--- src/rtl/sram_read_responder_pkg.sv ---
// Shared AXI definitions for the SRAM read responder: bus widths, burst and
// response encodings, and the responder FSM state type.

`ifndef AXI_IDS_BITS
`define AXI_IDS_BITS 8
`endif
`ifndef AXI_ADDR_BITS
`define AXI_ADDR_BITS 32
`endif
`ifndef AXI_LEN_BITS
`define AXI_LEN_BITS 4
`endif
`ifndef AXI_SIZE_BITS
`define AXI_SIZE_BITS 3
`endif
`ifndef AXI_DATA_BITS
`define AXI_DATA_BITS 32
`endif

package sram_read_responder_pkg;

  // AXI burst type encodings; 2'b11 is reserved and handled like INCR
  localparam logic [1:0] BURST_FIXED = 2'b00;
  localparam logic [1:0] BURST_INCR  = 2'b01;
  localparam logic [1:0] BURST_WRAP  = 2'b10;

  // AXI read response encodings
  localparam logic [1:0] RESP_OKAY   = 2'b00;
  localparam logic [1:0] RESP_SLVERR = 2'b10;

  typedef enum logic [1:0] {
    IDLE,
    FETCH,
    RESP
  } state_t;

  // Beats wider than the 32-bit data path cannot be served correctly, so
  // they are flagged as slave errors while the data is still returned.
  function automatic logic [1:0] size_resp(input logic [`AXI_SIZE_BITS-1:0] size);
    return (size <= `AXI_SIZE_BITS'(2)) ? RESP_OKAY : RESP_SLVERR;
  endfunction

endpackage

--- src/rtl/axi_burst_addr_gen.sv ---
// Next-word-address calculation for an AXI read burst. FIXED bursts hold
// the address; INCR, WRAP and the reserved encoding step one word. The
// address simply rolls over at the top of the SRAM window.

module axi_burst_addr_gen
  import sram_read_responder_pkg::*;
#(
  parameter int AW = 14
) (
  input  logic [AW-1:0] addr,
  input  logic [1:0]    burst,
  input  logic          advance,
  output logic [AW-1:0] next_addr
);

  // Pick the following word address; unchanged unless advancing
  always_comb begin
    next_addr = addr;
    if (advance) begin
      case (burst)
        BURST_FIXED:           next_addr = addr;
        BURST_INCR, BURST_WRAP: next_addr = addr + AW'(1);
        default:               next_addr = addr + AW'(1);
      endcase
    end
  end

endmodule

--- src/rtl/sram_read_responder.sv ---
// AXI read-channel slave in front of a single-port, read-latency-1 SRAM.
// Each beat costs one FETCH cycle (SRAM strobed) and at least one RESP cycle
// (beat presented until the master takes it).

module sram_read_responder
  import sram_read_responder_pkg::*;
#(
  parameter int SRAM_AW = 14,
  parameter int LAT     = 1
) (
  input  logic                       clk,
  input  logic                       rst,
  input  logic [`AXI_IDS_BITS-1:0]   ARID,
  input  logic [`AXI_ADDR_BITS-1:0]  ARADDR,
  input  logic [`AXI_LEN_BITS-1:0]   ARLEN,
  input  logic [`AXI_SIZE_BITS-1:0]  ARSIZE,
  input  logic [1:0]                 ARBURST,
  input  logic                       ARVALID,
  output logic                       ARREADY,
  output logic [`AXI_IDS_BITS-1:0]   RID,
  output logic [`AXI_DATA_BITS-1:0]  RDATA,
  output logic [1:0]                 RRESP,
  output logic                       RLAST,
  output logic                       RVALID,
  input  logic                       RREADY,
  output logic                       CEB,
  output logic                       WEB,
  output logic [SRAM_AW-1:0]         A,
  input  logic [`AXI_DATA_BITS-1:0]  DO
);

  state_t                    r_state;
  logic [SRAM_AW-1:0]        r_addr;
  logic [`AXI_LEN_BITS-1:0]  r_len;
  logic [`AXI_LEN_BITS-1:0]  r_beatCnt;
  logic [`AXI_SIZE_BITS-1:0] r_size;
  logic [1:0]                r_burst;
  logic [`AXI_IDS_BITS-1:0]  r_rid;
  logic [`AXI_DATA_BITS-1:0] r_rdata;
  logic [1:0]                r_rresp;
  logic                      r_rlast;
  logic                      r_rvalid;
  logic                      r_arready;
  logic                      r_ceb;
  logic [SRAM_AW-1:0]        r_a;

  logic                      w_advance;
  logic [SRAM_AW-1:0]        w_nextAddr;
  logic [SRAM_AW-1:0]        w_reqAddr;
  logic                      w_unused;

  // Byte address to SRAM word address; low byte-lane bits and bits above
  // the window are ignored, as is the fixed latency parameter.
  assign w_reqAddr = ARADDR[SRAM_AW+1:2];
  assign w_unused  = ^{ARADDR[`AXI_ADDR_BITS-1:SRAM_AW+2], ARADDR[1:0], LAT[0]};

  // Only step the address when a non-final beat is being accepted
  assign w_advance = (r_state == RESP) && RREADY && !r_rlast;

  axi_burst_addr_gen #(
    .AW(SRAM_AW)
  ) u_addrGen (
    .addr     (r_addr),
    .burst    (r_burst),
    .advance  (w_advance),
    .next_addr(w_nextAddr)
  );

  // Request capture, SRAM strobe and beat presentation, all registered
  always_ff @(posedge clk) begin
    if (rst) begin
      r_state   <= IDLE;
      r_addr    <= '0;
      r_len     <= '0;
      r_beatCnt <= '0;
      r_size    <= '0;
      r_burst   <= '0;
      r_rid     <= '0;
      r_rdata   <= '0;
      r_rresp   <= RESP_OKAY;
      r_rlast   <= 1'b0;
      r_rvalid  <= 1'b0;
      r_arready <= 1'b1;
      r_ceb     <= 1'b1;
      r_a       <= '0;
    end else begin
      case (r_state)
        IDLE: begin
          if (ARVALID) begin
            r_rid     <= ARID;
            r_addr    <= w_reqAddr;
            r_len     <= ARLEN;
            r_size    <= ARSIZE;
            r_burst   <= ARBURST;
            r_beatCnt <= '0;
            r_arready <= 1'b0;
            r_ceb     <= 1'b0;
            r_a       <= w_reqAddr;
            r_state   <= FETCH;
          end
        end
        FETCH: begin
          r_ceb    <= 1'b1;
          r_rdata  <= DO;
          r_rresp  <= size_resp(r_size);
          r_rlast  <= (r_beatCnt == r_len);
          r_rvalid <= 1'b1;
          r_state  <= RESP;
        end
        RESP: begin
          if (RREADY) begin
            r_rvalid <= 1'b0;
            if (r_rlast) begin
              r_rlast   <= 1'b0;
              r_arready <= 1'b1;
              r_state   <= IDLE;
            end else begin
              r_beatCnt <= r_beatCnt + `AXI_LEN_BITS'(1);
              r_addr    <= w_nextAddr;
              r_a       <= w_nextAddr;
              r_ceb     <= 1'b0;
              r_state   <= FETCH;
            end
          end
        end
        default: r_state <= IDLE;
      endcase
    end
  end

  assign ARREADY = r_arready;
  assign RID     = r_rid;
  assign RDATA   = r_rdata;
  assign RRESP   = r_rresp;
  assign RLAST   = r_rlast;
  assign RVALID  = r_rvalid;
  assign CEB     = r_ceb;
  assign WEB     = 1'b1;
  assign A       = r_a;

endmodule

--- config.mk ---
export PLATFORM = asap7
export DESIGN_NAME = sram_read_responder
export DESIGN_NICKNAME = d
export VERILOG_FILES = /design/src/rtl/sram_read_responder_pkg.sv /design/src/rtl/axi_burst_addr_gen.sv /design/src/rtl/sram_read_responder.sv
export SDC_FILE = /design/constraint.sdc
export NUM_CORES = 1
export LEC_CHECK = 0
export ABC_AREA = 1
export BUFFER_PORTS_ARGS = -buffer_cell BUFx2_ASAP7_75t_R
export CAP_MARGIN = 20
export CELL_PAD_IN_SITES_DETAIL_PLACEMENT = 1
export CELL_PAD_IN_SITES_GLOBAL_PLACEMENT = 1
export CORE_UTILIZATION = 34
export CORNER = TC
export DETAILED_ROUTE_END_ITERATION = 10
export GPL_TIMING_DRIVEN = 0
export PLACE_DENSITY = 0.83
export SETUP_SLACK_MARGIN = 50.0
export SYNTH_ARGS = -nofsm -noshare
export SYNTH_HDL_FRONTEND = slang
export SYNTH_SLANG_ARGS = --single-unit
--- constraint.sdc ---
# times in ps, capacitances in fF
create_clock -name clk -period 260 [get_ports clk]
set_input_delay 13 -clock clk [delete_from_list [all_inputs] [get_ports clk]]
set_output_delay 13 -clock clk [all_outputs]
set_load 0.5 [all_outputs]
==> qor.csv <==
metric;value;unit
overflow;0;
fin_crit;236.8;ps
hold_viol;0;
grtUsageTotal;9.796;%
via_per_inst;6.026;
ys_seq_elements;74;
postRouteAntennaNets;0;
htreeDepth;3;
synthFlopType;DFFHQNx1;
cts_tree;done;
final_common_cell;BUFx2;
dieArea;201.8;um^2
pwr_density_cell;11560;mW/mm^2
yosysSeqAreaShare;42.60;%
wl_per_cell;2.112;um
die_y;14.21;um
outcome;complete, no violations;
synth_nets;478;
max-vdd-ir-drop;3999;uV
cts_root_buf;BUFx4;
p_int;0.6591;mW
place_ws;-11.91;ps
core.rowCount;44;
placedInstanceArea;62.59;um^2
hold_ws;2.568;ps
yosys-top-cells-area;DFFHQNx1, AO22x1, OA21x2;
finalMaxSlewViolations;0;
grt_setup_unrepaired;true;
synthesis.area;50.65;um^2
finalInstanceArea;80.42;um^2
core_area;144.3;um^2
tns;0;ps
grt_pass1_vias;4868;
p_seq_share;42.1;%
worstHoldStart;ARADDR[12];
min_to;A[10];
synthCells;393;
first_pass_iters;4;
swShare;29.10;%
synth_cell_types;31;
hp-class;primary input to register;
p_sw;0.2706;mW
area_growth;58.78;%
synth_warnings;1;
start_util;35.09;%
pwr-share-comb;29.5;%
io_pins;146;
clk_latency;64;ps
nFillCells;1110;
cp_slowest_cell;DFFHQNx1;
slowest_delay;56;ps
drive_gt1_share;60.00;%
rr_endpoint;A[1];
fp.dieW;14.21;um
final_nets;795;
r2r_cells;9;
crit_path_max_fanout;6;
first_iter_violations;77;
fin_ws;23.19;ps
crit_path_start_kind;register;
route.final.wire_length;1.696;mm
leakagePower;73.39;nW
holdPathStages;5;
ys_async_sr_fraction;0;%
finalSetupViolations;0;
clkPwrFrac;28.4;%
reg2reg_from;r_state[0];
port_buffers;124;
synth_top_cell_by_area;DFFHQNx1;
dp_hpwl;965;um
layout_common_cells;BUFx2, DFFHQNx1, INVx1;
max-cap-violations;0;
syn_area_per_cell;0.1289;um^2
synth_top_area_share;42.60;%
drc;0;
path_cells;BUFx6f > NAND2x2 > INVx3 > AOI21x1 > NOR2x2 > BUFx3 > NOR2x1 > AO21x1 > AND2x2;
fin_crit_sh;91.08;%
critical_path_required;312;ps
finalNonFillerCells;803;
finalPower;0.9298;mW
clk_pin_slew_worst_paths;26;ps
clkSinkCount;74;
diodes;0;
cts_buffer_depth;2;
grt_pass1_wl;2.432;mm
vias;4839;
max-slew-margin-rel;79.19;%
dp.cells;605;
grt_start_max_net_pins;14;
fin_util;55.72;%
fin_worst_skew;4.148;ps
rrSetupSlack;23;ps
arrival;289;ps
path_class;register to register;
end_kind;register;
cts_buffers;9;
gp_congestion;0.5876;
worst_pin_slew;66.58;ps
max_freq;4223;MHz
-- worst max path at each step --
stage / start / end / slack (ps) / cells after the start
2_1_floorplan: r_state[1] / A[4] / 12 / 9
3_3_place_gp: r_state[1] / A[10] / -11 / 9
3_5_place_dp: r_state[1] / A[10] / -12 / 9
4_1_cts: r_state[1] / A[12] / 25 / 9
5_1_grt: r_state[0] / A[1] / 15 / 9
6_report: r_state[0] / A[1] / 23 / 9
-- synthesized netlist by cell type, types with 2 or more instances --
master and instances:
AND2x2 10, NAND2x1 30, BUFx6f 3, AOI21x1 19, OA21x2 33, NOR2x2 2, DFFHQNx1 74, AND3x1 3
NAND2x2 3, OR3x1 4, INVx1 73, NAND3x1 4, OAI21x1 17, XOR2x2 7, AO22x1 33, INVx2 2
NOR2x1 24, AO21x1 17, BUFx2 18, OA211x2 6
-- worst max-delay path: cells and delay by family, from the launching register on --
family	cells	cell delay (ps)
flip-flops	1	56
AO/OA/AOI/OAI	2	35
buffers and inverters	3	66
AND/OR/NAND/NOR	4	66
-- power by group through the flow --
stage / Sequential, mW / Combinational (mW) / Clock [mW]
2_1_floorplan: 0.404 / 0.131 / 0
3_3_place_gp: 0.406 / 0.184 / 0
3_5_place_dp: 0.406 / 0.188 / 0
4_1_cts: 0.391 / 0.249 / 0.264
5_1_grt: 0.393 / 0.286 / 0.279
6_report: 0.392 / 0.274 / 0.264
-- cell families (layout without fill, tap and decap cells) --
group,count (synthesis),count (layout),share of synthesized area [%]
AOI/OAI and AO/OA,129,129,29.02
xor gates and xnor gates,7,7,2.216
buffers and inverters,98,420,10.39
DFF,74,74,42.60
other,2,2,0.1727
and+or+nand+nor,83,83,15.60
-- registers in the layout, summed over array words and instances (netlist names) --
| name | count |
|---|---|
| RID | 8 |
| RRESP | 1 |
| RVALID | 1 |
| r_burst | 2 |
| r_state | 2 |
| A | 14 |
| CEB | 1 |
| RLAST | 1 |
| r_len | 4 |
| r_beatCnt | 4 |
| r_size | 3 |
| ARREADY | 1 |
| RDATA | 32 |
-- routing by layer --
layer	part of all wire, %	vias to the layer above	wire (um)	global-route usage [%]
M2	35	2564	598	19.65
M6	0	0	0	0
M1	-	1905	-	-
M5	4.4	0	75	3.702
M4	8.4	82	142	2.326
M7	0	-	0	0
M3	52	288	879	21.57
-- cell type report --
type	count	area, um^2	area share, %
buffer	22	2.683	3.336
tap	88	2.566	3.191
clock buffer	12	1.677	2.085
timing repair buffer	306	23.52	29.24
clock inverter	4	0.3499	0.4351
inverter	76	3.514	4.369
tie	2	0.08748	0.1088
sequential	74	21.58	26.83
multi-input combinational	219	24.45	30.40
-- timing repair --
action	CTS	global route
endpoints found under the hold margin	61	17
setup endpoints to repair	67	69
resized for setup	23	34
gates cloned	3	3
pin swaps	22	19
hold buffers	130	17
setup buffers	22	7
Power figures use the tool's default switching activity.
